This design was run with a modified .lib file in place of the original IHP SG13G2 PDK's. Gate delays, capacitances and power were changed (see the excerpt below), so these are not the results of the original IHP SG13G2. The PDK's .lef, .gds and wire RC files are unchanged.

`config.mk`:
```
export PLATFORM = ihp-sg13g2
export DESIGN_NAME = spi_arbiter
export DESIGN_NICKNAME = d
export VERILOG_FILES = /design/src/rtl/spi_arbiter.sv
export SDC_FILE = /design/constraint.sdc
export NUM_CORES = 1
export LEC_CHECK = 0
export BUFFER_PORTS_ARGS = -buffer_cell sg13g2_buf_2
export CORE_MARGIN = 20
export CORE_UTILIZATION = 54
export CTS_BUF_LIST = sg13g2_buf_8
export DETAILED_ROUTE_END_ITERATION = 12
export LIB_FILES = /design/modified/sg13g2_stdcell_typ_1p20V_25C.lib
export PLACE_DENSITY = 0.93
export SLEW_MARGIN = 30
export SYNTH_ARGS = -nofsm -noshare
export SYNTH_HDL_FRONTEND = slang
export SYNTH_SLANG_ARGS = --single-unit
export TNS_END_PERCENT = 1
```
`constraint.sdc`:
```
create_clock -name clk -period 1 [get_ports clk]
set_input_delay 0.2 -clock clk [delete_from_list [all_inputs] [get_ports clk]]
set_output_delay 0.2 -clock clk [all_outputs]
set_load 0.01 [all_outputs]
```
`src/rtl/spi_arbiter.sv`:
```
// spi_arbiter: shares one SPI master between four requesters.
// Picks a winner (round robin by default), runs one byte transaction on
// the master with a watchdog, and returns the received byte with a
// one-cycle acknowledge to the winner.
// Optional build macro: SPI_ARB_FIXED_PRIO_EN selects fixed priority
// (requester 0 highest) instead of round robin.
module spi_arbiter #(
   parameter int TIMEOUT = 40
) (
   input  logic        clk,
   input  logic        reset,
   input  logic [3:0]  req,
   input  logic [31:0] req_data,
   output logic [3:0]  ack,
   output logic [7:0]  rsp_data,
   output logic        timeout_err,
   output logic        m_start,
   output logic [7:0]  m_din,
   input  logic        m_done,
   input  logic [7:0]  m_dout,
   output logic [3:0]  cs_n
);

   // Last counter value of the WAIT window before the watchdog fires.
   localparam logic [7:0] CNT_LAST = 8'(TIMEOUT - 1);

   typedef enum logic [2:0] {
      S_IDLE,
      S_ARB,
      S_START,
      S_WAIT,
      S_DONE
   } state_t;

   state_t      r_state;
   logic [1:0]  r_sel;
   logic [7:0]  r_cnt;
`ifndef SPI_ARB_FIXED_PRIO_EN
   logic [1:0]  r_ptr;
`endif

   logic [1:0]  w_base;
   logic [3:0]  w_rot;
   logic [1:0]  w_off;
   logic [1:0]  w_win;
   logic        w_any;
   logic [7:0]  w_win_byte;
   logic [7:0]  w_bytes [4];
   logic [3:0]  w_win_hot;
   logic [3:0]  w_sel_hot;

   // Search origin: fixed priority always starts at requester 0.
`ifdef SPI_ARB_FIXED_PRIO_EN
   assign w_base = 2'd0;
`else
   assign w_base = r_ptr;
`endif

   // Rotate the request vector so bit 0 is the first candidate, and split
   // the packed tx bytes into one lane per requester.
   genvar gi;
   generate
      for (gi = 0; gi < 4; gi++) begin : g_lane
         assign w_rot[gi]     = req[w_base + 2'(gi)];
         assign w_bytes[gi]   = req_data[8*gi +: 8];
         assign w_win_hot[gi] = (w_win == 2'(gi));
         assign w_sel_hot[gi] = (r_sel == 2'(gi));
      end
   endgenerate

   // Priority encode the rotated vector: lowest offset from the origin wins.
   always_comb begin
      w_off = 2'd0;
      if (w_rot[0])      w_off = 2'd0;
      else if (w_rot[1]) w_off = 2'd1;
      else if (w_rot[2]) w_off = 2'd2;
      else               w_off = 2'd3;
   end

   assign w_any      = |req;
   assign w_win      = w_base + w_off;
   assign w_win_byte = w_bytes[w_win];

   // Transaction sequencer: all outputs are registered here.
   always_ff @(posedge clk) begin
      if (!reset) begin
         r_state     <= S_IDLE;
         r_sel       <= 2'd0;
         r_cnt       <= 8'd0;
`ifndef SPI_ARB_FIXED_PRIO_EN
         r_ptr       <= 2'd0;
`endif
         ack         <= 4'h0;
         rsp_data    <= 8'h00;
         timeout_err <= 1'b0;
         m_start     <= 1'b0;
         m_din       <= 8'h00;
         cs_n        <= 4'hF;
      end else begin
         case (r_state)
            S_IDLE: begin
               if (w_any) r_state <= S_ARB;
            end
            S_ARB: begin
               // Requests may have vanished since IDLE; fall back if so.
               if (w_any) begin
                  r_sel   <= w_win;
                  m_din   <= w_win_byte;
`ifndef SPI_ARB_FIXED_PRIO_EN
                  r_ptr   <= w_win + 2'd1;
`endif
                  m_start <= 1'b1;
                  cs_n    <= ~w_win_hot;
                  r_state <= S_START;
               end else begin
                  r_state <= S_IDLE;
               end
            end
            S_START: begin
               m_start <= 1'b0;
               r_cnt   <= 8'd0;
               r_state <= S_WAIT;
            end
            S_WAIT: begin
               r_cnt <= r_cnt + 8'd1;
               // Completion beats the watchdog when both land together.
               if (m_done) begin
                  rsp_data    <= m_dout;
                  timeout_err <= 1'b0;
                  ack         <= w_sel_hot;
                  cs_n        <= 4'hF;
                  r_state     <= S_DONE;
               end else if (r_cnt == CNT_LAST) begin
                  rsp_data    <= 8'h00;
                  timeout_err <= 1'b1;
                  ack         <= w_sel_hot;
                  cs_n        <= 4'hF;
                  r_state     <= S_DONE;
               end
            end
            S_DONE: begin
               ack         <= 4'h0;
               timeout_err <= 1'b0;
               r_state     <= S_IDLE;
            end
            default: begin
               r_state <= S_IDLE;
            end
         endcase
      end
   end

endmodule

```
`ihp-sg13g2_excerpts/config.mk`:
```
# Excerpt of ihp-sg13g2/config.mk
# The design's config.mk overrides what is set with ?=.
export DONT_USE_CELLS += \
sg13g2_lgcp_1 \
sg13g2_sighold \
sg13g2_slgcp_1 \
sg13g2_dfrbp_2
export IO_PLACER_V ?= Metal2
export IO_PLACER_H ?= Metal3
export CORE_MARGIN ?= 17.5
export PLACE_DENSITY ?= 0.65
export MIN_ROUTING_LAYER    ?= Metal2
export MAX_ROUTING_LAYER    ?= Metal5
```
`ihp-sg13g2_excerpts/tech.lef`:
```
# Excerpt of ihp-sg13g2/lef/sg13g2_tech.lef
LAYER Metal2
  TYPE ROUTING ;
  DIRECTION VERTICAL ;
  PITCH 0.48 ;
  WIDTH 0.20 ;
END Metal2
LAYER Metal3
  TYPE ROUTING ;
  DIRECTION HORIZONTAL ;
  PITCH 0.42 ;
  WIDTH 0.20 ;
END Metal3
LAYER Metal4
  TYPE ROUTING ;
  DIRECTION VERTICAL ;
  PITCH 0.48 ;
  WIDTH 0.20 ;
END Metal4
LAYER Metal5
  TYPE ROUTING ;
  DIRECTION HORIZONTAL ;
  PITCH 0.42 ;
  WIDTH 0.20 ;
END Metal5
# Excerpt of ihp-sg13g2/lef/sg13g2_stdcell.lef
SITE CoreSite
  CLASS CORE ;
  SIZE 0.48 BY 3.78 ;
END CoreSite
```
`ihp-sg13g2_excerpts/setRC.tcl`:
```
# Excerpt of ihp-sg13g2/setRC.tcl
# kohm/um and pF/um, for estimates until the routed wires are extracted.
set_layer_rc -layer Metal2 -resistance 2.53519E-03 -capacitance 1.69121E-04
set_layer_rc -layer Metal3 -resistance 1.54329E-03 -capacitance 1.82832E-04
set_layer_rc -layer Metal4 -resistance 6.31424E-04 -capacitance 1.66454E-04
set_layer_rc -layer Metal5 -resistance 6.84051E-04 -capacitance 8.57431E-05
set_wire_rc -signal -resistance 2.07259E-03 -capacitance 1.73072E-04
set_wire_rc -clock -resistance 2.48603E-03 -capacitance 1.44812E-04
```
`ihp-sg13g2_excerpts/modified/cells.lib`:
```
/* modified .lib: these are not the original PDK's values */
/* An excerpt, not the whole library; the values are the modified ones that the flow read. It holds,
   for a selection of cell families, the type with the most total area after synthesis (run 1). Some
   cells of the worst setup path after synthesis (run 1) are included. Delay tables are given for
   some arcs of that path, cut to the rows and columns near its slews and loads. Where several
   tables fit an arc's edges, the slowest sets its delay; tables that set no delay on this path are
   left out. The other tables are samples, cut to their first index points. Everything else is left
   out. */
/* /design/modified/sg13g2_stdcell_typ_1p20V_25C.lib (modified) */
library (sg13g2_stdcell_typ_1p20V_25C) {
  delay_model : table_lookup;
  capacitive_load_unit (1,pf);
  leakage_power_unit : "1pW";
  time_unit : "1ns";
  voltage_unit : "1V";
  nom_voltage : 1.2;
  power_lut_template (POWER_7x7ds1) {
    variable_1 : input_transition_time;
    variable_2 : total_output_net_capacitance;
  }
  lu_table_template (TIMING_DELAY_7x7ds1) {
    variable_1 : input_net_transition;
    variable_2 : total_output_net_capacitance;
  }
  power_lut_template (passive_POWER_7x1ds1) {
    variable_1 : input_transition_time;
  }
  cell (sg13g2_a21o_1) {
    area : 12.7008;
    pin (X) {
      direction : "output";
      function : "((A1*A2)+B1)";
      timing () {
        related_pin : "B1";
        timing_sense : positive_unate;
        timing_type : combinational;
        when : "(A1 * !A2)";
        cell_fall (TIMING_DELAY_7x7ds1) {
          index_1 ("0.0186, 0.0966");
          index_2 ("0.001, 0.0234, 0.039");
          values ( \
            "0.0856332, 0.147015, 0.181166", \
            "0.116422, 0.178158, 0.212611" \
          );
        }
      }
    }
    pin (A1) {
      direction : "input";
      capacitance : 0.00339697;
      rise_capacitance : 0.00338748;
      fall_capacitance : 0.00340649;
    }
    pin (A2) {
      direction : "input";
      capacitance : 0.00350918;
      rise_capacitance : 0.00356424;
      fall_capacitance : 0.0034541;
    }
    pin (B1) {
      direction : "input";
      capacitance : 0.00328954;
      rise_capacitance : 0.00336995;
      fall_capacitance : 0.00320914;
    }
  }
  cell (sg13g2_a21oi_1) {
    area : 9.072;
    pin (Y) {
      direction : "output";
      function : "!((A1*A2)+B1)";
      timing () {
        related_pin : "A1";
        timing_sense : negative_unate;
        timing_type : combinational;
        cell_fall (TIMING_DELAY_7x7ds1) {
          index_1 ("0.0966, 0.174");
          index_2 ("0.001, 0.0234");
          values ( \
            "0.065201, 0.167473", \
            "0.082523, 0.202574" \
          );
        }
      }
    }
    pin (A1) {
      direction : "input";
      capacitance : 0.0037674;
      rise_capacitance : 0.0037324;
      fall_capacitance : 0.0038024;
    }
    pin (A2) {
      direction : "input";
      capacitance : 0.00381186;
      rise_capacitance : 0.00386977;
      fall_capacitance : 0.00375395;
    }
    pin (B1) {
      direction : "input";
      capacitance : 0.00359786;
      rise_capacitance : 0.003686;
      fall_capacitance : 0.00350974;
    }
  }
  cell (sg13g2_a22oi_1) {
    area : 10.8486;
    cell_leakage_power : 54.1574;
    pin (Y) {
      direction : "output";
      function : "!((A1*A2)+(B1*B2))";
      internal_power () {
        related_pin : "B2";
        rise_power (POWER_7x7ds1) {
          index_1 ("0.0186, 0.0966, 0.174");
          index_2 ("0.001, 0.0234");
          values ( \
            "0.00352121, 0.00385371", \
            "0.00316088, 0.00354602", \
            "0.00323219, 0.00351961" \
          );
        }
      }
    }
    pin (A1) {
      direction : "input";
      capacitance : 0.00387951;
      rise_capacitance : 0.00385071;
      fall_capacitance : 0.00390831;
    }
    pin (A2) {
      direction : "input";
      capacitance : 0.00386961;
      rise_capacitance : 0.00393383;
      fall_capacitance : 0.00380541;
    }
    pin (B1) {
      direction : "input";
      capacitance : 0.00379734;
      rise_capacitance : 0.00396881;
      fall_capacitance : 0.00362587;
    }
    pin (B2) {
      direction : "input";
      capacitance : 0.00376924;
      rise_capacitance : 0.00384849;
      fall_capacitance : 0.00369;
    }
  }
  cell (sg13g2_and2_1) {
    area : 9.072;
    cell_leakage_power : 53.6679;
    pin (X) {
      direction : "output";
      function : "(A*B)";
      timing () {
        related_pin : "A";
        timing_sense : positive_unate;
        timing_type : combinational;
        cell_rise (TIMING_DELAY_7x7ds1) {
          index_1 ("0.0186, 0.0966");
          index_2 ("0.001, 0.0234, 0.039");
          values ( \
            "0.0669605, 0.136433, 0.180573", \
            "0.0994721, 0.169927, 0.213991" \
          );
        }
      }
    }
    pin (A) {
      direction : "input";
      capacitance : 0.00211032;
      rise_capacitance : 0.00211183;
      fall_capacitance : 0.00210881;
    }
    pin (B) {
      direction : "input";
      capacitance : 0.00210498;
      rise_capacitance : 0.00214928;
      fall_capacitance : 0.00206067;
    }
  }
  cell (sg13g2_buf_8) {
    area : 23.5872;
    cell_leakage_power : 380.98;
    pin (X) {
      direction : "output";
      function : "A";
      timing () {
        related_pin : "A";
        timing_sense : positive_unate;
        timing_type : combinational;
        cell_rise (TIMING_DELAY_7x7ds1) {
          index_1 ("0.0186, 0.0966");
          index_2 ("0.001, 0.1872");
          values ( \
            "0.0508421, 0.117127", \
            "0.0852474, 0.152602" \
          );
        }
        cell_fall (TIMING_DELAY_7x7ds1) {
          index_1 ("0.0186, 0.0966");
          index_2 ("0.001, 0.1872");
          values ( \
            "0.0573671, 0.117011", \
            "0.0911802, 0.151925" \
          );
        }
      }
    }
    pin (A) {
      direction : "input";
      capacitance : 0.00728091;
      rise_capacitance : 0.00740252;
      fall_capacitance : 0.00715931;
    }
  }
  cell (sg13g2_dfrbpq_1) {
    area : 48.9888;
    cell_leakage_power : 326.73;
    pin (Q) {
      direction : "output";
      function : "IQ";
      timing () {
        related_pin : "CLK";
        timing_sense : non_unate;
        timing_type : rising_edge;
        cell_rise (TIMING_DELAY_7x7ds1) {
          index_1 ("0.0186, 0.0966");
          index_2 ("0.001, 0.0234");
          values ( \
            "0.162564, 0.230418", \
            "0.201638, 0.27009" \
          );
        }
      }
    }
    pin (CLK) {
      direction : "input";
      capacitance : 0.00321283;
      rise_capacitance : 0.00344445;
      fall_capacitance : 0.00294261;
      internal_power () {
        rise_power (passive_POWER_7x1ds1) {
          index_1 ("0.0186, 0.0966");
          values ( \
            "0.0151341, 0.0146049" \
          );
        }
      }
    }
    pin (D) {
      direction : "input";
      capacitance : 0.00164676;
      rise_capacitance : 0.00163505;
      fall_capacitance : 0.00165848;
    }
    pin (RESET_B) {
      direction : "input";
      capacitance : 0.00590053;
      rise_capacitance : 0.00591204;
      fall_capacitance : 0.00589092;
    }
    ff (IQ,IQN) {
      clear : "RESET_B'";
      clocked_on : "CLK";
      next_state : "D";
    }
  }
  cell (sg13g2_inv_1) {
    area : 5.4432;
    cell_leakage_power : 40.322;
    pin (Y) {
      direction : "output";
      function : "!(A)";
      timing () {
        related_pin : "A";
        timing_sense : negative_unate;
        timing_type : combinational;
        cell_rise (TIMING_DELAY_7x7ds1) {
          index_1 ("0.0186, 0.0966");
          index_2 ("0.001, 0.0234, 0.039");
          values ( \
            "0.0187139, 0.0772562, 0.116605", \
            "0.0362484, 0.115915, 0.156831" \
          );
        }
      }
    }
    pin (A) {
      direction : "input";
      capacitance : 0.00246601;
      rise_capacitance : 0.00251051;
      fall_capacitance : 0.00242151;
    }
  }
  cell (sg13g2_nand2b_1) {
    area : 9.072;
    cell_leakage_power : 50.161;
    pin (Y) {
      direction : "output";
      function : "!(!A_N*B)";
      timing () {
        related_pin : "A_N";
        timing_sense : positive_unate;
        timing_type : combinational;
        cell_rise (TIMING_DELAY_7x7ds1) {
          index_1 ("0.0186, 0.0966");
          index_2 ("0.001, 0.0234");
          values ( \
            "0.0406301, 0.0916991", \
            "0.0666441, 0.118158" \
          );
        }
      }
    }
    pin (A_N) {
      direction : "input";
      capacitance : 0.00186101;
      rise_capacitance : 0.00188584;
      fall_capacitance : 0.00183618;
    }
    pin (B) {
      direction : "input";
      capacitance : 0.00251106;
      rise_capacitance : 0.00260928;
      fall_capacitance : 0.00241284;
    }
  }
  cell (sg13g2_nor2_1) {
    area : 7.2576;
    cell_leakage_power : 53.071;
    pin (Y) {
      direction : "output";
      function : "!(A+B)";
    }
    pin (A) {
      direction : "input";
      capacitance : 0.00252376;
      rise_capacitance : 0.00250011;
      fall_capacitance : 0.00254742;
    }
    pin (B) {
      direction : "input";
      capacitance : 0.00242282;
      rise_capacitance : 0.002484;
      fall_capacitance : 0.00236163;
    }
  }
  cell (sg13g2_nor4_2) {
    area : 21.7728;
    pin (Y) {
      direction : "output";
      function : "!(A+B+C+D)";
      timing () {
        related_pin : "B";
        timing_sense : negative_unate;
        timing_type : combinational;
        cell_fall (TIMING_DELAY_7x7ds1) {
          index_1 ("0.0186, 0.0966");
          index_2 ("0.001, 0.0468");
          values ( \
            "0.0213577, 0.0624251", \
            "0.0451898, 0.0980137" \
          );
        }
      }
    }
    pin (A) {
      direction : "input";
      capacitance : 0.00477987;
      rise_capacitance : 0.00472465;
      fall_capacitance : 0.00483508;
    }
    pin (B) {
      direction : "input";
      capacitance : 0.00474524;
      rise_capacitance : 0.00473084;
      fall_capacitance : 0.00475963;
    }
    pin (C) {
      direction : "input";
      capacitance : 0.00470781;
      rise_capacitance : 0.00473112;
      fall_capacitance : 0.0046845;
    }
    pin (D) {
      direction : "input";
      capacitance : 0.0045932;
      rise_capacitance : 0.0047465;
      fall_capacitance : 0.00443989;
    }
  }
  cell (sg13g2_o21ai_1) {
    area : 9.072;
    cell_leakage_power : 98.7792;
    pin (Y) {
      direction : "output";
      function : "!((A1+A2)*B1)";
      timing () {
        related_pin : "A1";
        timing_sense : negative_unate;
        timing_type : combinational;
        cell_rise (TIMING_DELAY_7x7ds1) {
          index_1 ("0.0186, 0.0966");
          index_2 ("0.001, 0.0234, 0.039");
          values ( \
            "0.0461206, 0.154303, 0.228379", \
            "0.0657903, 0.176662, 0.250934" \
          );
        }
      }
      internal_power () {
        related_pin : "B1";
        rise_power (POWER_7x7ds1) {
          index_1 ("0.0186, 0.0966, 0.174");
          index_2 ("0.001, 0.0234, 0.039");
          values ( \
            "0.00345228, 0.00449918, 0.00448364", \
            "0.00313964, 0.00401804, 0.00409748", \
            "0.0034419, 0.00372316, 0.00400112" \
          );
        }
      }
    }
    pin (A1) {
      direction : "input";
      capacitance : 0.00279839;
      rise_capacitance : 0.00287527;
      fall_capacitance : 0.0027215;
    }
    pin (A2) {
      direction : "input";
      capacitance : 0.0027727;
      rise_capacitance : 0.00292786;
      fall_capacitance : 0.00261754;
    }
    pin (B1) {
      direction : "input";
      capacitance : 0.00266399;
      rise_capacitance : 0.00273868;
      fall_capacitance : 0.0025893;
    }
  }
  cell (sg13g2_or3_1) {
    area : 12.7008;
    pin (X) {
      direction : "output";
      function : "(A+B+C)";
      timing () {
        related_pin : "B";
        timing_sense : positive_unate;
        timing_type : combinational;
        cell_fall (TIMING_DELAY_7x7ds1) {
          index_1 ("0.0186, 0.0966, 0.174");
          index_2 ("0.001, 0.0234, 0.039");
          values ( \
            "0.114015, 0.180754, 0.21443", \
            "0.139082, 0.206059, 0.240099", \
            "0.15768, 0.226065, 0.260329" \
          );
        }
      }
    }
    pin (A) {
      direction : "input";
      capacitance : 0.00236075;
      rise_capacitance : 0.00237038;
      fall_capacitance : 0.00235113;
    }
    pin (B) {
      direction : "input";
      capacitance : 0.00230014;
      rise_capacitance : 0.00233359;
      fall_capacitance : 0.0022667;
    }
    pin (C) {
      direction : "input";
      capacitance : 0.0021868;
      rise_capacitance : 0.00227444;
      fall_capacitance : 0.00209917;
    }
  }
  cell (sg13g2_or3_2) {
    area : 14.5152;
    cell_leakage_power : 92.0079;
    pin (X) {
      direction : "output";
      function : "(A+B+C)";
    }
    pin (A) {
      direction : "input";
      capacitance : 0.00235298;
      rise_capacitance : 0.00236052;
      fall_capacitance : 0.00234542;
    }
    pin (B) {
      direction : "input";
      capacitance : 0.0022946;
      rise_capacitance : 0.00232626;
      fall_capacitance : 0.00226294;
    }
    pin (C) {
      direction : "input";
      capacitance : 0.00218101;
      rise_capacitance : 0.00227045;
      fall_capacitance : 0.00209156;
    }
  }
  cell (sg13g2_tiehi) {
    area : 7.2576;
    cell_leakage_power : 36.001;
    pin (L_HI) {
      direction : "output";
      function : "1";
    }
  }
  cell (sg13g2_xnor2_1) {
    area : 14.5152;
    cell_leakage_power : 89.5928;
    pin (Y) {
      direction : "output";
      function : "!(A^B)";
      timing () {
        related_pin : "A";
        timing_sense : non_unate;
        timing_type : combinational;
        cell_rise (TIMING_DELAY_7x7ds1) {
          index_1 ("0.0186, 0.0966, 0.174");
          index_2 ("0.001, 0.0234, 0.039");
          values ( \
            "0.0614676, 0.210649, 0.312272", \
            "0.0925897, 0.246999, 0.349033", \
            "0.111923, 0.278395, 0.381311" \
          );
        }
      }
    }
    pin (A) {
      direction : "input";
      capacitance : 0.00674615;
      rise_capacitance : 0.00678598;
      fall_capacitance : 0.00670632;
    }
    pin (B) {
      direction : "input";
      capacitance : 0.00610597;
      rise_capacitance : 0.00613153;
      fall_capacitance : 0.00608041;
    }
  }
}
```
Results with the modified .lib:
## After elaboration in Yosys (flattened, before gate mapping)

Index checks and enable logic that the tools add are counted.

| operators by class | value |
|---|---|
| add/sub/neg operators | 5 |
| $lt $le $gt $ge | 4 |
| equal/unequal tests | 14 |
| multiplexer cells | 32 |
| bitwise gates (word level) | 2 |
| reductions and logical operators | 15 |

Operators by type and width:

| operator | count |
|---|---|
| 2-to-1 mux 8 bit | 4 |
| 2-to-1 mux 4 bit | 5 |
| binary-select mux 8 bit (select 2 bit) | 1 |
| case mux 4 bit (2 select lines) | 2 |
| case mux 8 bit (2 select lines) | 1 |
| case mux 3 bit (4 select lines) | 1 |
| AND reduction 2 bit | 5 |
| nonzero test 2 bit | 5 |
| < comparator 2 x 3 -> 1 bit (second input constant) | 3 |
| 2-to-1 mux 3 bit | 3 |
| adder 8 x 1 -> 8 bit (second input constant) | 1 |
| == test 2 bit (second input constant) | 4 |
| == test 8 x 6 -> 1 bit (second input constant) | 1 |
| 2-to-1 mux 1 bit | 7 |
| binary-select mux 1 bit (select 2 bit) | 3 |
| == test 3 x 2 -> 1 bit (second input constant) | 2 |
| 2-to-1 mux 2 bit | 3 |
| adder 2 x 1 -> 2 bit (second input constant) | 2 |
| == test 2 x 1 -> 1 bit (second input constant) | 2 |
| logical NOT 2 bit | 2 |
| != test 2 bit (second input constant) | 2 |
| NOT 4 bit | 1 |
| case mux 1 bit (2 select lines) | 2 |
| OR reduction 4 bit | 1 |
| other kinds (9) | 9 |

| storage, ports and cells | value |
|---|---|
| register bits after elaboration | 41 |
| bits of input ports | 47 |
| logic and storage cells | 82 |

## Logic depth before layout (Yosys ltp)

Gate-level depths: netlist (run 1).

| depth | value |
|---|---|
| depth after elaboration | 11 |
| depth in mapped cells | 8 |
| depth with buffers taken out | 5 |

## Worst setup path before layout (run 1)

Ideal clock, no wire load.

| timing path | value |
|---|---|
| path type | input to register |
| start | in req[1] |
| end | reg m_din[2] |
| setup time | 132 ps |
| arrival | 804 ps |
| data required time | 868 ps |
| setup slack | 64 ps |
| stages on the path | 8 |
| buffers on the path | 3 |
| cell sequence | buf_8 > nor4_2 > or3_1 > buf_8 > buf_16 > a21o_1 > a221oi_1 > a21oi_1 |

| on the way | value |
|---|---|
| word-level cells in the longest chain between the ends | 10 |
| elaborated cells on any way between the ends | 16 |
| classes of those cells | 1 x add/sub; 12 x mux; 1 x bitwise; 2 x reduce/logical |

RTL lines:

| item | line | RTL |
|---|---|---|
| start, declared | 12 | `input logic [3:0] req,` |
| binary-select mux 1 bit (select 2 bit) | 64 | `assign w_rot[gi] = req[w_base + 2'(gi)];` |
| 2-to-1 mux 1 bit (implied by the code) | 64 |  |
| 2-to-1 mux 1 bit | 76 | `else if (w_rot[2]) w_off = 2'd2;` |
| 2-to-1 mux 2 bit | 75 | `else if (w_rot[1]) w_off = 2'd1;` |
| 2-to-1 mux 2 bit | 74 | `if (w_rot[0]) w_off = 2'd0;` |
| adder 2 bit | 81 | `assign w_win = w_base + w_off;` |
| NOT 2 -> 3 bit (implied by the code) | 82 | `assign w_win_byte = w_bytes[w_win];` |
| binary-select mux 8 bit (select 2 bit) | 82 |  |
| 2-to-1 mux 8 bit (implied by the code) (2 in a row) | 82 |  |
| end signal, assigned | 108 | `m_din <= w_win_byte;` |
| end, declared | 18 | `output logic [7:0] m_din,` |

Several ways; a longest one is shown, not always the timed one. The select of a mux whose other input is x is not followed.
A chain may end at the register's enable or synchronous reset.

## Worst setup path in the final report (run 1)

| timing path | value |
|---|---|
| start | reg r_ptr[0] |
| end | reg m_din[1] |

| on the way | value |
|---|---|
| word-level cells in the longest chain between the ends | 11 |
| elaborated cells on any way between the ends | 16 |
| classes of those cells | 3 x add/sub; 12 x mux; 1 x bitwise |

RTL lines:

| item | line | RTL |
|---|---|---|
| start, declared | 39 | `logic [1:0] r_ptr;` |
| start signal, assigned | 110 | `r_ptr <= w_win + 2'd1;` |
| adder 2 bit | 64 |  |
| binary-select mux 1 bit (select 2 bit) | 64 |  |
| 2-to-1 mux 1 bit (implied by the code) | 64 |  |
| 2-to-1 mux 1 bit | 76 |  |
| 2-to-1 mux 2 bit | 75 |  |
| 2-to-1 mux 2 bit | 74 |  |
| adder 2 bit (*) | 81 |  |
| NOT 2 -> 3 bit (implied by the code) (*) | 82 |  |
| binary-select mux 8 bit (select 2 bit) (*) | 82 |  |
| 2-to-1 mux 8 bit (implied by the code) (*) (2 in a row) | 82 |  |

Every way passes the cells marked *; elsewhere a longest branch is shown, timed or not. The select of a mux whose other input is x is not followed.

## Use of the excerpt's cells after synthesis (run 1)

Instances and area:

| cell | count | area of all instances (µm²) |
|---|---|---|
| dfrbpq_1 | 41 | 2,008.5 |
| a22oi_1 | 21 | 227.8 |
| o21ai_1 | 22 | 199.6 |
| nor2_1 | 22 | 159.7 |
| a21oi_1 | 17 | 154.2 |
| a21o_1 | 11 | 139.7 |
| inv_1 | 22 | 119.8 |
| buf_8 | 5 | 117.9 |
| nand2b_1 | 9 | 81.6 |
| nor4_2 | 3 | 65.3 |
| and2_1 | 7 | 63.5 |
| xnor2_1 | 4 | 58.1 |
| or3_2 | 1 | 14.5 |
| or3_1 | 1 | 12.7 |
| tiehi | 1 | 7.3 |
| types not in the excerpt (17) | 61 | 682.2 |
| total | 248 | 4,112.5 |

## Cell delays on the worst setup path before layout (run 1)

Ideal clock, no wire load.

| launch | value |
|---|---|
| path type | input to register |
| input arrival | 0.2000 ns |

Arc by arc:

| cell | arc | edge in and out | slew at the input (ns) | fanout | load capacitance (pF) | arc delay (ns) |
|---|---|---|---|---|---|---|
| buf_8 | A to X | rise to rise | 0.0000 | 8 | 0.0257 | 0.0514 |
| nor4_2 | B to Y | rise to fall | 0.0232 | 3 | 0.0108 | 0.0317 |
| or3_1 | B to X | fall to fall | 0.0262 | 1 | 0.0072 | 0.1348 |
| buf_8 | A to X | fall to fall | 0.0417 | 6 | 0.0303 | 0.0768 |
| buf_16 | A to X | fall to fall | 0.0251 | 10 | 0.0284 | 0.0647 |
| a21o_1 | B1 to X | fall to fall | 0.0196 | 1 | 0.0035 | 0.0928 |
| a221oi_1 | C1 to Y | fall to rise | 0.0276 | 1 | 0.0037 | 0.0803 |
| a21oi_1 | A1 to Y | rise to fall | 0.1103 | 1 | 0.0017 | 0.0714 |

| end of the path | value |
|---|---|
| arrival | 0.8039 ns |
| data required time | 0.8682 ns |
| setup slack | 0.0643 ns |

Results with the modified .lib:
==> impl_results.html, run 1 <==
<table>
<tr><th>Metric</th><th>Value</th></tr>
<tr><th colspan="2">Floorplan</th></tr>
<tr><td>Well-tap cell count</td><td>0</td></tr>
<tr><td>Starting Density</td><td>56.9%</td></tr>
<tr><td>Floorplan die area</td><td>approximately 16000 sq um</td></tr>
<tr><td>Die height</td><td>127 um</td></tr>
<tr><td>Num ports</td><td>73</td></tr>
<tr><td>Total number of placement rows</td><td>22</td></tr>
<tr><td>Die width</td><td>127 um</td></tr>
<tr><td>Standard cell core area</td><td>approximately 7200 sq um</td></tr>
<tr><th colspan="2">Global route</th></tr>
<tr><td>Busiest layer in global routing</td><td>Metal2</td></tr>
<tr><td>First-pass GRT wire length</td><td>between 10000 and 15000 um</td></tr>
<tr><td>Metal4 track utilization from global routing</td><td>0%</td></tr>
<tr><td>Overflow after GRT</td><td>0</td></tr>
<tr><td>All-Layer GR Usage</td><td>8.39%</td></tr>
<tr><td>Number of antenna violations at the first check in global routing</td><td>0</td></tr>
<tr><td>Global-route track usage on Metal3</td><td>11.9%</td></tr>
<tr><td>Global routing usage on Metal2</td><td>23.2%</td></tr>
<tr><td>Pin count of the biggest net entering global routing</td><td>9</td></tr>
<tr><td>Vias in the first global route</td><td>approximately 2200</td></tr>
<tr><th colspan="2">Run status</th></tr>
<tr><td>Violations in the final reports</td><td>setup timing</td></tr>
<tr><td>Result of the run</td><td>finished, violations left</td></tr>
<tr><th colspan="2">Logic synthesis</th></tr>
<tr><td>Prevailing post-synth register cell</td><td>sg13g2_dfrbpq_1</td></tr>
<tr><td>Biggest area contributors in the synthesized netlist</td><td>sg13g2_dfrbpq_1 49%, sg13g2_a22oi_1 5.5%, sg13g2_o21ai_1 4.9%</td></tr>
<tr><td>Yosys reg bits</td><td>41</td></tr>
<tr><td>Synthesized-area fraction occupied by and/or/nand/nor cells</td><td>~18%</td></tr>
<tr><td>Synth area leader</td><td>sg13g2_dfrbpq_1</td></tr>
<tr><td>Commonest cells in the synthesized netlist</td><td>41 x sg13g2_dfrbpq_1, 22 x sg13g2_inv_1, 22 x sg13g2_nor2_1, 22 x sg13g2_o21ai_1, 21 x sg13g2_a22oi_1</td></tr>
<tr><td>Share of the yosys chip area belonging to registers</td><td>48.8%</td></tr>
<tr><td>Synthesized-area fraction occupied by ao, oa, aoi and oai cells</td><td>21.1%</td></tr>
<tr><td>Post-Synthesis Cells</td><td>248</td></tr>
<tr><td>Post-synthesis mux area share</td><td>0%</td></tr>
<tr><td>Cell area after technology mapping</td><td>4110 sq um</td></tr>
<tr><td>Area fraction of the dominant cell type after synthesis</td><td>48.8%</td></tr>
<tr><td>Post-Syn Area per Cell</td><td>16.6 sq um</td></tr>
<tr><td>Post-synthesis xor/xnor area fraction</td><td>2.47%</td></tr>
<tr><td>Synth cell types</td><td>32</td></tr>
<tr><td>Dominant combinational cell family by area after synthesis</td><td>compound AO/OA/AOI/OAI gates</td></tr>
<tr><td>Synthesis Warnings</td><td>1</td></tr>
<tr><td>Most frequently used cell type in the post-synthesis netlist</td><td>sg13g2_dfrbpq_1</td></tr>
<tr><th colspan="2">STA</th></tr>
<tr><td>Min Hold Slack</td><td>0.220 ns</td></tr>
<tr><td>Peak clock frequency supported by timing</td><td>slightly below 1000 MHz</td></tr>
<tr><td>Worst Skew</td><td>0.00264 ns</td></tr>
<tr><td>Final setup violation count</td><td>7</td></tr>
<tr><td>Setup repair after global routing missed its margin</td><td>yes</td></tr>
<tr><td>Max-slew violation total from the final report</td><td>0</td></tr>
<tr><td>Number of max-fanout violations in the final report</td><td>0</td></tr>
<tr><td>Relative max-transition margin</td><td>90.2%</td></tr>
<tr><td>Slew of the pin with the lowest slew margin</td><td>0.246 ns</td></tr>
<tr><td>Post-route setup slack</td><td>-0.0183 ns</td></tr>
<tr><td>Final hold violations</td><td>0</td></tr>
<tr><td>Crit share post-route</td><td>102%</td></tr>
<tr><td>Post-route minimum period</td><td>1.02 ns</td></tr>
<tr><td>Setup TNS</td><td>-0.0674 ns</td></tr>
<tr><th colspan="2">Drt</th></tr>
<tr><td>Total length of routed Metal3 wires</td><td>between 3000 and 4000 um</td></tr>
<tr><td>Wirelength, routed</td><td>9590 um</td></tr>
<tr><td>Number of nets with antenna violations after detailed routing</td><td>0</td></tr>
<tr><td>Routed Metal4 length</td><td>498 um</td></tr>
<tr><td>Average wire per cell in the routed design</td><td>23.7 um</td></tr>
<tr><td>Initial detailed-routing violation count</td><td>168</td></tr>
<tr><td>Pre-antenna DRT Iters</td><td>4</td></tr>
<tr><td>Post-route Metal2 wirelength</td><td>5100 um</td></tr>
<tr><td>Vias after detailed routing</td><td>2275</td></tr>
<tr><td>Remaining routing DRC violations</td><td>0</td></tr>
<tr><td>Via-per-instance ratio</td><td>between 5 and 6</td></tr>
<tr><th colspan="2">Clock tree</th></tr>
<tr><td>Clock tree root driver cell</td><td>sg13g2_buf_8</td></tr>
<tr><td>Number of clock sinks</td><td>41</td></tr>
<tr><td>Worst-Skew Late Latency</td><td>0.15 ns</td></tr>
<tr><td>Clock tree from TritonCTS</td><td>built</td></tr>
<tr><td>Hold Buf Count CTS</td><td>0</td></tr>
<tr><td>Max clock buf depth</td><td>2</td></tr>
<tr><td>CTS H-tree lvls</td><td>3</td></tr>
<tr><td>TritonCTS buffer count</td><td>9</td></tr>
<tr><td>Post-CTS clock slew at the launch and capture registers of the worst setup and hold paths</td><td>around 0.030 ns</td></tr>
<tr><th colspan="2">Critical path</th></tr>
<tr><td>Worst path required time</td><td>1.02 ns</td></tr>
<tr><td>Worst Path Max Fanout</td><td>4</td></tr>
<tr><td>Worst setup slack for register-to-register paths</td><td>-0.02 ns</td></tr>
<tr><td>Critical path arrival</td><td>between 1 and 1.5 ns</td></tr>
<tr><td>Slowest stage cell, crit path</td><td>sg13g2_dfrbpq_2</td></tr>
<tr><td>Chain of cells forming the critical path</td><td>buf_8 -&gt; nand2b_2 -&gt; buf_1 -&gt; nand4_1 -&gt; o21ai_1 -&gt; buf_2 -&gt; a221oi_1 -&gt; a21oi_1</td></tr>
<tr><td>Depth of the worst register-to-register path</td><td>8</td></tr>
<tr><td>Sum of buffers and inverters on the critical path</td><td>3</td></tr>
<tr><td>Largest stage delay on the critical path</td><td>0.21 ns</td></tr>
<tr><td>Kind of launch point of the worst setup path</td><td>register</td></tr>
<tr><td>Nature of the critical path endpoint</td><td>register</td></tr>
<tr><td>RR Startpoint</td><td>r_ptr[0]</td></tr>
<tr><td>Stages on the worst setup path</td><td>8</td></tr>
<tr><td>Kind of critical path</td><td>register to register</td></tr>
<tr><td>Reg2Reg Capture Point</td><td>m_din[1]</td></tr>
<tr><td>Family of cells with the greatest summed delay on the critical path</td><td>compound AO/OA/AOI/OAI gates</td></tr>
<tr><th colspan="2">Placement</th></tr>
<tr><td>Half-perimeter wire length of the detailed placement result</td><td>7650 um</td></tr>
<tr><td>Port bufs</td><td>72</td></tr>
<tr><td>Area of placed instances</td><td>5090 sq um</td></tr>
<tr><td>Final RePlAce weighted congestion</td><td>0.594</td></tr>
<tr><td>Setup slack at placement</td><td>-0.0511 ns</td></tr>
<tr><th colspan="2">Pwr</th></tr>
<tr><td>Power per cell area</td><td>1010 nW/um^2</td></tr>
<tr><td>Overall power</td><td>0.00549 W</td></tr>
<tr><td>Peak supply drop</td><td>7.13 mV</td></tr>
<tr><td>Leak pwr</td><td>90.9 nW</td></tr>
<tr><th colspan="2">Worst hold path</th></tr>
<tr><td>Source of the worst hold timing path</td><td>m_dout[5]</td></tr>
<tr><td>Hold path endpoint</td><td>rsp_data[5]</td></tr>
<tr><td>Depth of the worst hold-timing path</td><td>3</td></tr>
<tr><td>Worst hold-check path type</td><td>input port to register</td></tr>
<tr><th colspan="2">Cells and area</th></tr>
<tr><td>Number of nets in the layout</td><td>between 400 and 500</td></tr>
<tr><td>Share of post-route cells with drive strength above 1</td><td>27.4%</td></tr>
<tr><td>Antenna diode count</td><td>0</td></tr>
<tr><td>Final instance area</td><td>5440 sq um</td></tr>
<tr><td>Syn-to-layout area delta</td><td>32.2%</td></tr>
<tr><th colspan="2">Run</th></tr>
<tr><td>Max cap viols</td><td>0</td></tr>
</table>
-- registers in the layout, indices dropped and copies added, names as in the netlist --
name	count
m_din	8
r_cnt	8
rsp_data	8
ack	4
cs_n	4
r_state	3
r_ptr	2
r_sel	2
m_start	1
timeout_err	1
-- cell usage in the layout, fill, tap and decap left out --
| cell | n |
|---|---|
| sg13g2_buf_2 | 86 |
| sg13g2_tiehi | 41 |
| sg13g2_dfrbpq_1 | 39 |
| sg13g2_inv_1 | 29 |
| sg13g2_buf_1 | 29 |
| sg13g2_nor2_1 | 22 |
| sg13g2_o21ai_1 | 22 |
| sg13g2_a22oi_1 | 21 |
| sg13g2_a21oi_1 | 17 |
| sg13g2_a21o_1 | 11 |
| sg13g2_buf_8 | 10 |
| sg13g2_nand2_1 | 9 |
| sg13g2_a221oi_1 | 9 |
| sg13g2_nand2b_1 | 8 |
| sg13g2_nor3_1 | 8 |
| sg13g2_and2_1 | 6 |
| sg13g2_nand3_1 | 6 |
| sg13g2_nor2b_1 | 4 |
| sg13g2_xnor2_1 | 4 |
| sg13g2_nor4_2 | 3 |
| sg13g2_xor2_1 | 3 |
| sg13g2_nand3b_1 | 2 |
| sg13g2_nand4_1 | 2 |
| sg13g2_or3_2 | 2 |
| sg13g2_nor3_2 | 2 |
| sg13g2_dfrbpq_2 | 2 |
| sg13g2_nand2b_2 | 1 |
| sg13g2_nor2b_2 | 1 |
| sg13g2_a21o_2 | 1 |
| sg13g2_and2_2 | 1 |
| sg13g2_nand2_2 | 1 |
| sg13g2_or2_1 | 1 |
| sg13g2_and3_1 | 1 |
| sg13g2_buf_4 | 1 |
-- layer usage --
layer | vias up | share of wire [%]
Metal5 | - | 0.23
Metal4 | 3 | 5.2
Metal3 | 97 | 41
Metal2 | 1003 | 53
Metal1 | 1172 | -
-- stage by stage --
| step | instances | util, % |
|---|---|---|
| after floorplan | 288 | - |
| after global placement | 383 | 70.4 |
| after detailed placement | 383 | 70.4 |
| after CTS | 406 | 74.7 |
| after global routing | 405 | 75.3 |
| final | 405 | 75.3 |
-- tightest hold or removal path, delay by kind of cell --
kind	cells	cell delay [ns]
AOI/OAI and AO/OA	1	0.05
buffers and inverters	2	0.08
-- worst max-delay path by stage --
| stage | slack, ns | start | endpoint |
|---|---|---|---|
| final | -0.02 | r_ptr[0] | m_din[1] |
| after CTS | -0.02 | r_ptr[0] | m_din[1] |
| after floorplan | 0.06 | req[1] | m_din[2] |
| after global routing | -0.09 | r_ptr[0] | m_din[5] |
| after detailed placement | -0.05 | r_ptr[0] | m_din[1] |
| after global placement | -0.03 | r_ptr[0] | m_din[1] |
-- repair_timing --
| item | in CTS | in global routing |
|---|---|---|
| hold endpoints to repair | 0 | 0 |
| setup buffers | 7 | 0 |
| gates resized for setup | 5 | 14 |
| pin swaps | 6 | 10 |
| setup endpoints to repair | 11 | 28 |
-- kinds of logic after synthesis --
logic type | Yosys count
buf+inv | 38
other cells | 1
compound gates | 81
xor+xnor | 7
simple gates | 80
flops | 41
-- cell type report --
cell class              instances  area (sq um)
flip-flops and latches         41          2010
fillers                       292          1790
multi-input cells             168          1730
repair buffers                117          1030
tie cells                      41           298
clock buffers                   9           212
inverters                      22           120
clock inverters                 7          38.1
-- report_power, final --
part	total (W)	internal, W	switching [W]
Clock	0.00153	0.00109	0.000442
Sequential	0.00324	0.00320	0.0000410
Combinational	0.000720	0.000405	0.000316
Total	0.00549	0.00469	0.000799
Note: power is estimated with default switching activity, not from simulation.
==> run 2: changes to the inputs <==
--- a/config.mk
+++ b/config.mk
@@ -11,6 +11,7 @@
 export CTS_BUF_LIST = sg13g2_buf_8
 export DETAILED_ROUTE_END_ITERATION = 12
 export LIB_FILES = /design/modified/sg13g2_stdcell_typ_1p20V_25C.lib
+export MAX_ROUTING_LAYER = Metal4
 export PLACE_DENSITY = 0.93
 export SLEW_MARGIN = 30
 export SYNTH_ARGS = -nofsm -noshare
Results with the modified .lib:
==> run 2 against run 1 <==
  * Core utilization unchanged
  * Non-clock buffer count is the same
  * Maximum frequency shrank 0.15%
  * Cell count did not move
  * Total power is 0.21% higher
  * Combinational power about the same
  * Setup slack worse by 0.0016 ns
  * Count of clock-buffer cells in the layout unchanged
  * The flow still finishes with violations (setup timing)
  * Via count up 0.66%
  * Wire length is 0.60% higher
==> impl_results.html, run 2 (synthesis results as in run 1) <==
<table>
<tr><th>Metric</th><th>Value</th></tr>
<tr><th colspan="2">Floorplan</th></tr>
<tr><td>Die width</td><td>127 um (unchanged)</td></tr>
<tr><td>Floorplan die area</td><td>16200 sq um (unchanged)</td></tr>
<tr><td>Total number of placement rows</td><td>22 (unchanged)</td></tr>
<tr><td>Num ports</td><td>73 (unchanged)</td></tr>
<tr><td>Well-tap cell count</td><td>0 (unchanged)</td></tr>
<tr><td>Die height</td><td>127 um (unchanged)</td></tr>
<tr><td>Starting Density</td><td>56.9% (unchanged)</td></tr>
<tr><td>Standard cell core area</td><td>7220 sq um (unchanged)</td></tr>
<tr><th colspan="2">Cells and area</th></tr>
<tr><td>Registers with the most flip-flops</td><td>m_din: 8 flops, r_cnt: 8 flops, rsp_data: 8 flops</td></tr>
<tr><td>Most common cell after layout, fill and taps aside</td><td>sg13g2_buf_2</td></tr>
<tr><td>Share of post-route cells with drive strength above 1</td><td>27.4% (unchanged)</td></tr>
<tr><td>Core occupancy in the finished layout</td><td>75.3% (unchanged)</td></tr>
<tr><td>Number of nets in the layout</td><td>447 (unchanged)</td></tr>
<tr><td>Antenna diode count</td><td>0 (unchanged)</td></tr>
<tr><td>Number of cells in the finished layout apart from fillers</td><td>405 (unchanged)</td></tr>
<tr><td>Syn-to-layout area delta</td><td>32.2% (unchanged)</td></tr>
<tr><td>Most frequent cells in the layout</td><td>86 x sg13g2_buf_2, 41 x sg13g2_tiehi, 39 x sg13g2_dfrbpq_1, 29 x sg13g2_inv_1, 29 x sg13g2_buf_1</td></tr>
<tr><th colspan="2">Clock tree</th></tr>
<tr><td>Worst-Skew Late Latency</td><td>0.15 ns (about the same)</td></tr>
<tr><td>Max clock buf depth</td><td>2 (unchanged)</td></tr>
<tr><td>CTS H-tree lvls</td><td>3 (unchanged)</td></tr>
<tr><td>TritonCTS buffer count</td><td>9 (unchanged)</td></tr>
<tr><td>Number of clock sinks</td><td>41 (unchanged)</td></tr>
<tr><td>Clock tree from TritonCTS</td><td>built</td></tr>
<tr><td>Clock tree root driver cell</td><td>sg13g2_buf_8</td></tr>
<tr><td>Post-CTS clock slew at the launch and capture registers of the worst setup and hold paths</td><td>0.03 ns (about the same)</td></tr>
<tr><th colspan="2">Critical path</th></tr>
<tr><td>Critical path arrival</td><td>1.04 ns (about the same)</td></tr>
<tr><td>Kind of critical path</td><td>register to register</td></tr>
<tr><td>Nature of the critical path endpoint</td><td>register</td></tr>
<tr><td>Kind of launch point of the worst setup path</td><td>register</td></tr>
<tr><td>Worst Path Max Fanout</td><td>4 (unchanged)</td></tr>
<tr><td>Worst path required time</td><td>1.02 ns (about the same)</td></tr>
<tr><th colspan="2">STA</th></tr>
<tr><td>Min Hold Slack</td><td>0.219 ns (-0.00115 ns)</td></tr>
<tr><td>Number of max-fanout violations in the final report</td><td>0 (unchanged)</td></tr>
<tr><td>Peak clock frequency supported by timing</td><td>981 MHz (-0.15%)</td></tr>
<tr><td>Final setup violation count</td><td>7 (unchanged)</td></tr>
<tr><td>Slew of the pin with the lowest slew margin</td><td>0.241 ns (-0.00479 ns)</td></tr>
<tr><td>Post-route minimum period</td><td>1.02 ns (+0.00157 ns)</td></tr>
<tr><td>Relative max-transition margin</td><td>90.4% (+0.19 points)</td></tr>
<tr><td>Crit share post-route</td><td>102% (+0.16 points)</td></tr>
<tr><td>Post-route setup slack</td><td>-0.0198 ns (-0.00157 ns)</td></tr>
<tr><td>Setup TNS</td><td>-0.0720 ns (-0.00458 ns)</td></tr>
<tr><td>Setup repair after global routing missed its margin</td><td>yes</td></tr>
<tr><td>Worst Skew</td><td>0.00307 ns (+0.000430 ns)</td></tr>
<tr><td>Final hold violations</td><td>0 (unchanged)</td></tr>
<tr><td>Max-slew violation total from the final report</td><td>0 (unchanged)</td></tr>
<tr><th colspan="2">Pwr</th></tr>
<tr><td>Combinational Power Share</td><td>13.1% (about the same)</td></tr>
<tr><td>Internal</td><td>0.00469 W (about the same)</td></tr>
<tr><td>Power per cell area</td><td>1010 nW/um^2 (+0.21%)</td></tr>
<tr><td>Sequential share of power</td><td>58.9% (about the same)</td></tr>
<tr><td>Part of the power in the clock network</td><td>28.0% (about the same)</td></tr>
<tr><td>Leak pwr</td><td>90.9 nW (unchanged)</td></tr>
<tr><td>Overall power</td><td>0.00550 W (+0.21%)</td></tr>
<tr><td>Switching Share</td><td>14.7% (+0.18 points)</td></tr>
<tr><td>Peak supply drop</td><td>7.18 mV (+0.78%)</td></tr>
<tr><td>Net Sw Power</td><td>0.000810 W (+1.4%)</td></tr>
<tr><th colspan="2">Run status</th></tr>
<tr><td>Violations in the final reports</td><td>setup timing</td></tr>
<tr><td>Result of the run</td><td>finished, violations left</td></tr>
<tr><th colspan="2">Drt</th></tr>
<tr><td>Remaining routing DRC violations</td><td>0 (unchanged)</td></tr>
<tr><td>Number of nets with antenna violations after detailed routing</td><td>0 (unchanged)</td></tr>
<tr><td>Via-per-instance ratio</td><td>5.65 (+0.66%)</td></tr>
<tr><td>Initial detailed-routing violation count</td><td>176 (+4.8%)</td></tr>
<tr><td>Average wire per cell in the routed design</td><td>23.8 um (+0.60%)</td></tr>
<tr><td>Vias after detailed routing</td><td>2290 (+0.66%)</td></tr>
<tr><td>Pre-antenna DRT Iters</td><td>4 (unchanged)</td></tr>
<tr><td>Wirelength, routed</td><td>9650 um (+0.60%)</td></tr>
<tr><th colspan="2">Global route</th></tr>
<tr><td>Pin count of the biggest net entering global routing</td><td>9 (unchanged)</td></tr>
<tr><td>All-Layer GR Usage</td><td>11.7% (+3.3 points)</td></tr>
<tr><td>Vias in the first global route</td><td>2260 (+0.49%)</td></tr>
<tr><td>Number of antenna violations at the first check in global routing</td><td>0 (unchanged)</td></tr>
<tr><td>First-pass GRT wire length</td><td>14800 um (+0.24%)</td></tr>
<tr><td>Overflow after GRT</td><td>0 (unchanged)</td></tr>
<tr><th colspan="2">Placement</th></tr>
<tr><td>Half-perimeter wire length of the detailed placement result</td><td>7650 um (unchanged)</td></tr>
<tr><td>Cell count after placement</td><td>383 (unchanged)</td></tr>
<tr><td>Port bufs</td><td>72 (unchanged)</td></tr>
<tr><td>Final RePlAce weighted congestion</td><td>0.746 (+26%)</td></tr>
<tr><th colspan="2">Run</th></tr>
<tr><td>Max cap viols</td><td>0 (unchanged)</td></tr>
<tr><th colspan="2">Worst hold path</th></tr>
<tr><td>Worst hold-check path type</td><td>input port to register</td></tr>
</table>
==> run 2: power by group through the flow <==
stage	Sequential (W)	Combinational, W	Clock, W
6_report	0.00324	0.000722	0.00154
5_1_grt	0.00324	0.000776	0.00161
4_1_cts	0.00323	0.000682	0.00156
3_5_place_dp	0.00326	0.000656	0
3_3_place_gp	0.00325	0.000636	0
2_1_floorplan	0.00326	0.000435	0
==> run 2: worst paths after layout <==
check / slack, ns / cells after the start / start / end
setup / recovery: -0.02 / 7 / r_ptr[0] / m_din[1]
setup reg to reg: -0.02 / 7 / r_ptr[0] / m_din[1]
hold reg to reg: 0.28 / 2 / m_start / m_start
hold / removal: 0.22 / 3 / m_dout[5] / rsp_data[5]
==> run 2: worst max-delay path, cell delays in order (launching register included) <==
cell and delay (ns):
sg13g2_dfrbpq_2 0.21, sg13g2_buf_2 0.09, sg13g2_nor2b_2 0.09, sg13g2_a21oi_1 0.07, sg13g2_o21ai_1 0.14, sg13g2_buf_2 0.13
sg13g2_a221oi_1 0.08, sg13g2_a21oi_1 0.08
==> run 2: through the flow <==
stage | instance area (sq um) | worst slack [ns]
after global placement | 5090 | -0.0267
after CTS | 5400 | -0.0163
after detailed placement | 5090 | -0.0511
final | 5440 | -0.0198
after global routing | 5440 | -0.0916
after floorplan | 4400 | 0.0643
==> run 2: per-layer routing <==
layer	part of all wire [%]	wire length, um	track usage, %	up-vias
Metal2	54	5200	23.2	1012
Metal3	41	3980	11.9	105
Metal1	-	-	-	1173
Metal4	4.8	468	0	0
Metal5	0	0	-	-
==> run 2: area by class of cell <==
| cell class | count | area [sq um] |
|---|---|---|
| Sequential cell | 41 | 2010 |
| Fill cell | 292 | 1790 |
| Multi-Input combinational cell | 168 | 1730 |
| Timing Repair Buffer | 117 | 1030 |
| Tie cell | 41 | 298 |
| Clock buffer | 9 | 212 |
| Inverter | 22 | 120 |
| Clock inverter | 7 | 38.1 |
==> run 2: what timing repair did <==
| item | in CTS | in global routing |
|---|---|---|
| hold buffers | 0 | 0 |
| pin swaps | 6 | 10 |
| resized for setup | 5 | 14 |
| endpoints found under the setup margin | 11 | 28 |
| setup buffers | 7 | 0 |
==> run 3: changes to the inputs <==
--- a/config.mk
+++ b/config.mk
@@ -6,6 +6,7 @@
 export NUM_CORES = 1
 export LEC_CHECK = 0
 export BUFFER_PORTS_ARGS = -buffer_cell sg13g2_buf_2
+export CORE_ASPECT_RATIO = 0.7
 export CORE_MARGIN = 20
 export CORE_UTILIZATION = 54
 export CTS_BUF_LIST = sg13g2_buf_8
@@ -13,6 +14,7 @@
 export LIB_FILES = /design/modified/sg13g2_stdcell_typ_1p20V_25C.lib
 export MAX_ROUTING_LAYER = Metal4
 export PLACE_DENSITY = 0.93
+export SETUP_SLACK_MARGIN = 0.1
 export SLEW_MARGIN = 30
 export SYNTH_ARGS = -nofsm -noshare
 export SYNTH_HDL_FRONTEND = slang
Results with the modified .lib:
==> run 3 against run 2 <==
  * The flow still finishes with violations (setup timing)
  * Clock skew is essentially flat
  * Via count grew 2.7%
  * Cell count grew 0.99%
  * Sequential share of layout area shrank 0.46 points
  * Setup slack gained 0.019 ns
  * Global-route usage grew 0.63 points
  * Clock power is essentially flat
  * Maximum frequency grew 1.9%
  * Count of clock-buffer cells in the layout is the same
  * Die area grew 0.69%
  * Sequential cell count is the same
  * Wire length grew 7.2%
  * Critical endpoint is now m_din[6]
  * Largest cell class unchanged
==> impl_results.html, run 3 (synthesis results as in run 1) <==
<table>
<tr><th>Metric</th><th>Value</th></tr>
<tr><th colspan="2">Run status</th></tr>
<tr><td>Result of the run</td><td>finished, violations left</td></tr>
<tr><td>Violations in the final reports</td><td>setup timing</td></tr>
<tr><th colspan="2">STA</th></tr>
<tr><td>Post-route minimum period</td><td>1.00 ns (-0.0193 ns)</td></tr>
<tr><td>Crit share post-route</td><td>100% (-1.9 points)</td></tr>
<tr><td>Relative max-transition margin</td><td>89.6% (-0.80 points)</td></tr>
<tr><td>Number of max-fanout violations in the final report</td><td>0 (unchanged)</td></tr>
<tr><td>Peak clock frequency supported by timing</td><td>999 MHz (+1.9%)</td></tr>
<tr><td>Final hold violations</td><td>0 (unchanged)</td></tr>
<tr><td>Post-route setup slack</td><td>-0.000595 ns (+0.0193 ns)</td></tr>
<tr><td>Slew of the pin with the lowest slew margin</td><td>0.261 ns (+0.0200 ns)</td></tr>
<tr><td>Worst Skew</td><td>0.00288 ns (-0.000191 ns)</td></tr>
<tr><td>Setup repair after global routing missed its margin</td><td>yes</td></tr>
<tr><td>Max-slew violation total from the final report</td><td>0 (unchanged)</td></tr>
<tr><td>Final setup violation count</td><td>1 (-6)</td></tr>
<tr><th colspan="2">Drt</th></tr>
<tr><td>Vias after detailed routing</td><td>2351 (+2.7%)</td></tr>
<tr><td>Remaining routing DRC violations</td><td>0 (unchanged)</td></tr>
<tr><td>Wirelength, routed</td><td>10300 um (+7.2%)</td></tr>
<tr><td>Number of nets with antenna violations after detailed routing</td><td>0 (unchanged)</td></tr>
<tr><td>Routed Metal4 length</td><td>708 um (+51%)</td></tr>
<tr><td>Post-route Metal2 wirelength</td><td>5310 um (+2.1%)</td></tr>
<tr><td>Total length of routed Metal3 wires</td><td>4330 um (+8.6%)</td></tr>
<tr><td>Pre-antenna DRT Iters</td><td>4 (unchanged)</td></tr>
<tr><td>Initial detailed-routing violation count</td><td>191 (+8.5%)</td></tr>
<tr><td>Average wire per cell in the routed design</td><td>25.3 um (+6.1%)</td></tr>
<tr><td>Via-per-instance ratio</td><td>5.75 (+1.7%)</td></tr>
<tr><th colspan="2">Placement</th></tr>
<tr><td>Final RePlAce weighted congestion</td><td>0.733 (-1.7%)</td></tr>
<tr><td>Area of placed instances</td><td>5050 sq um (-0.68%)</td></tr>
<tr><td>Port bufs</td><td>72 (unchanged)</td></tr>
<tr><td>Half-perimeter wire length of the detailed placement result</td><td>7660 um (+0.19%)</td></tr>
<tr><th colspan="2">Cells and area</th></tr>
<tr><td>Syn-to-layout area delta</td><td>34.5%</td></tr>
<tr><td>Number of inserted filler cells in the final layout</td><td>294 (+0.68%)</td></tr>
<tr><td>Share of post-route cells with drive strength above 1</td><td>29.3% (+1.9 points)</td></tr>
<tr><td>Most common cell after layout, fill and taps aside</td><td>sg13g2_buf_2</td></tr>
<tr><td>Antenna diode count</td><td>0 (unchanged)</td></tr>
<tr><td>Registers with the most flip-flops</td><td>m_din: 8 flops, r_cnt: 8 flops, rsp_data: 8 flops</td></tr>
<tr><td>Number of nets in the layout</td><td>451 (+0.89%)</td></tr>
<tr><td>Core occupancy in the finished layout</td><td>78.4% (+3.1 points)</td></tr>
<tr><td>Most frequent cells in the layout</td><td>83 x sg13g2_buf_2, 41 x sg13g2_tiehi, 34 x sg13g2_dfrbpq_1, 34 x sg13g2_buf_1, 29 x sg13g2_inv_1</td></tr>
<tr><td>Final instance area</td><td>5530 sq um (+1.7%)</td></tr>
<tr><th colspan="2">Global route</th></tr>
<tr><td>Pin count of the biggest net entering global routing</td><td>9 (unchanged)</td></tr>
<tr><td>Metal4 track utilization from global routing</td><td>0.384% (+0.38 points)</td></tr>
<tr><td>Global routing usage on Metal2</td><td>23.1% (-0.057 points)</td></tr>
<tr><td>Vias in the first global route</td><td>2390 (+5.8%)</td></tr>
<tr><td>Number of antenna violations at the first check in global routing</td><td>0 (unchanged)</td></tr>
<tr><td>All-Layer GR Usage</td><td>12.3% (+0.63 points)</td></tr>
<tr><td>Global-route track usage on Metal3</td><td>13.2% (+1.3 points)</td></tr>
<tr><td>First-pass GRT wire length</td><td>15800 um (+6.6%)</td></tr>
<tr><td>Overflow after GRT</td><td>0 (unchanged)</td></tr>
<tr><td>Busiest layer in global routing</td><td>Metal2</td></tr>
<tr><th colspan="2">Clock tree</th></tr>
<tr><td>Clock tree from TritonCTS</td><td>built</td></tr>
<tr><td>Clock tree root driver cell</td><td>sg13g2_buf_8</td></tr>
<tr><td>Max clock buf depth</td><td>2 (unchanged)</td></tr>
<tr><td>TritonCTS buffer count</td><td>9 (unchanged)</td></tr>
<tr><td>Post-CTS clock slew at the launch and capture registers of the worst setup and hold paths</td><td>0.03 ns (about the same)</td></tr>
<tr><td>Worst-Skew Late Latency</td><td>0.15 ns (about the same)</td></tr>
<tr><td>Number of clock sinks</td><td>41 (unchanged)</td></tr>
<tr><td>Hold Buf Count CTS</td><td>0 (unchanged)</td></tr>
<tr><td>CTS H-tree lvls</td><td>3 (unchanged)</td></tr>
<tr><th colspan="2">Critical path</th></tr>
<tr><td>Worst path required time</td><td>1.02 ns (about the same)</td></tr>
<tr><td>Kind of critical path</td><td>register to register</td></tr>
<tr><td>Nature of the critical path endpoint</td><td>register</td></tr>
<tr><td>Kind of launch point of the worst setup path</td><td>register</td></tr>
<tr><td>Worst Path Max Fanout</td><td>4 (unchanged)</td></tr>
<tr><td>Critical path arrival</td><td>1.02 ns (-0.02 ns)</td></tr>
<tr><th colspan="2">Floorplan</th></tr>
<tr><td>Standard cell core area</td><td>7050 sq um (-2.4%)</td></tr>
<tr><td>Floorplan die area</td><td>16300 sq um (+0.69%)</td></tr>
<tr><td>Die height</td><td>113 um (-11%)</td></tr>
<tr><td>Total number of placement rows</td><td>18 (-18%)</td></tr>
<tr><td>Well-tap cell count</td><td>0 (unchanged)</td></tr>
<tr><td>Num ports</td><td>73 (unchanged)</td></tr>
<tr><td>Starting Density</td><td>58.3% (+1.4 points)</td></tr>
<tr><td>Die width</td><td>144 um (+13%)</td></tr>
<tr><th colspan="2">Pwr</th></tr>
<tr><td>Peak supply drop</td><td>17.3 mV (+140%)</td></tr>
<tr><td>Leak pwr</td><td>78.7 nW (-13%)</td></tr>
<tr><td>Power per cell area</td><td>1000 nW/um^2 (-0.85%)</td></tr>
<tr><th colspan="2">Worst hold path</th></tr>
<tr><td>Worst hold-check path type</td><td>input port to register</td></tr>
<tr><th colspan="2">Run</th></tr>
<tr><td>Max cap viols</td><td>0 (unchanged)</td></tr>
</table>
-- run 3: path summary, 6_finish.rpt --
| kind | end | cells past startpoint | slack [ns] | startpoint |
|---|---|---|---|---|
| hold reg to reg | m_start | 2 | 0.29 | m_start |
| hold / removal | rsp_data[2] | 3 | 0.22 | m_dout[2] |
| setup reg to reg | m_din[6] | 7 | -0.0006 | r_state[1] |
| setup / recovery | m_din[6] | 7 | -0.0006 | r_state[1] |
-- run 3: timing repair --
| item | in CTS | in global routing |
|---|---|---|
| setup endpoints to repair | 27 | 35 |
| resized for setup | 12 | 16 |
| hold endpoints to repair | 0 | 0 |
| setup buffers | 11 | 4 |
| pin swaps | 10 | 23 |
-- run 3: per-stage QoR --
stage                       TNS, ns  setup slack (ns)  total power (W)  hold slack [ns]  instances
after CTS                         0            0.0148          0.00551            0.207        405
after global placement     -0.00272          -0.00272          0.00388            0.272        378
after global routing         -0.598           -0.0663          0.00570            0.206        409
final                     -0.000595         -0.000595          0.00555            0.223        409
after floorplan                   0            0.0748          0.00370            0.286        288
after detailed placement     -0.135           -0.0451          0.00391            0.276        378
-- run 3: metal layers --
layer	part of all wire (%)	vias to the layer above
Metal2	51	1058
Metal1	-	1186
Metal4	6.8	0
Metal3	42	107
Metal5	0	-
-- run 3: critical path, stage by stage (launching register included) --
cell,delay (ns)
sg13g2_dfrbpq_2,0.19
sg13g2_nand2b_1,0.07
sg13g2_or3_1,0.16
sg13g2_buf_8,0.09
sg13g2_buf_1,0.07
sg13g2_a21o_1,0.11
sg13g2_a221oi_1,0.10
sg13g2_a21oi_1,0.08
-- run 3: layout make-up --
class | count | area [sq um] | area share [%]
sequential | 41 | 2020 | 36.5
multi-input combinational | 168 | 1770 | 31.9
timing repair buffer | 121 | 1080 | 19.5
clock inverter | 7 | 38.1 | 0.689
tie | 41 | 298 | 5.38
inverter | 22 | 120 | 2.17
clock buffer | 9 | 212 | 3.84
-- run 3: report_power, final --
part           total [W]  internal, W  switching [W]
logic           0.000764     0.000423       0.000340
registers        0.00324      0.00320      0.0000407
clock network    0.00154      0.00109       0.000453
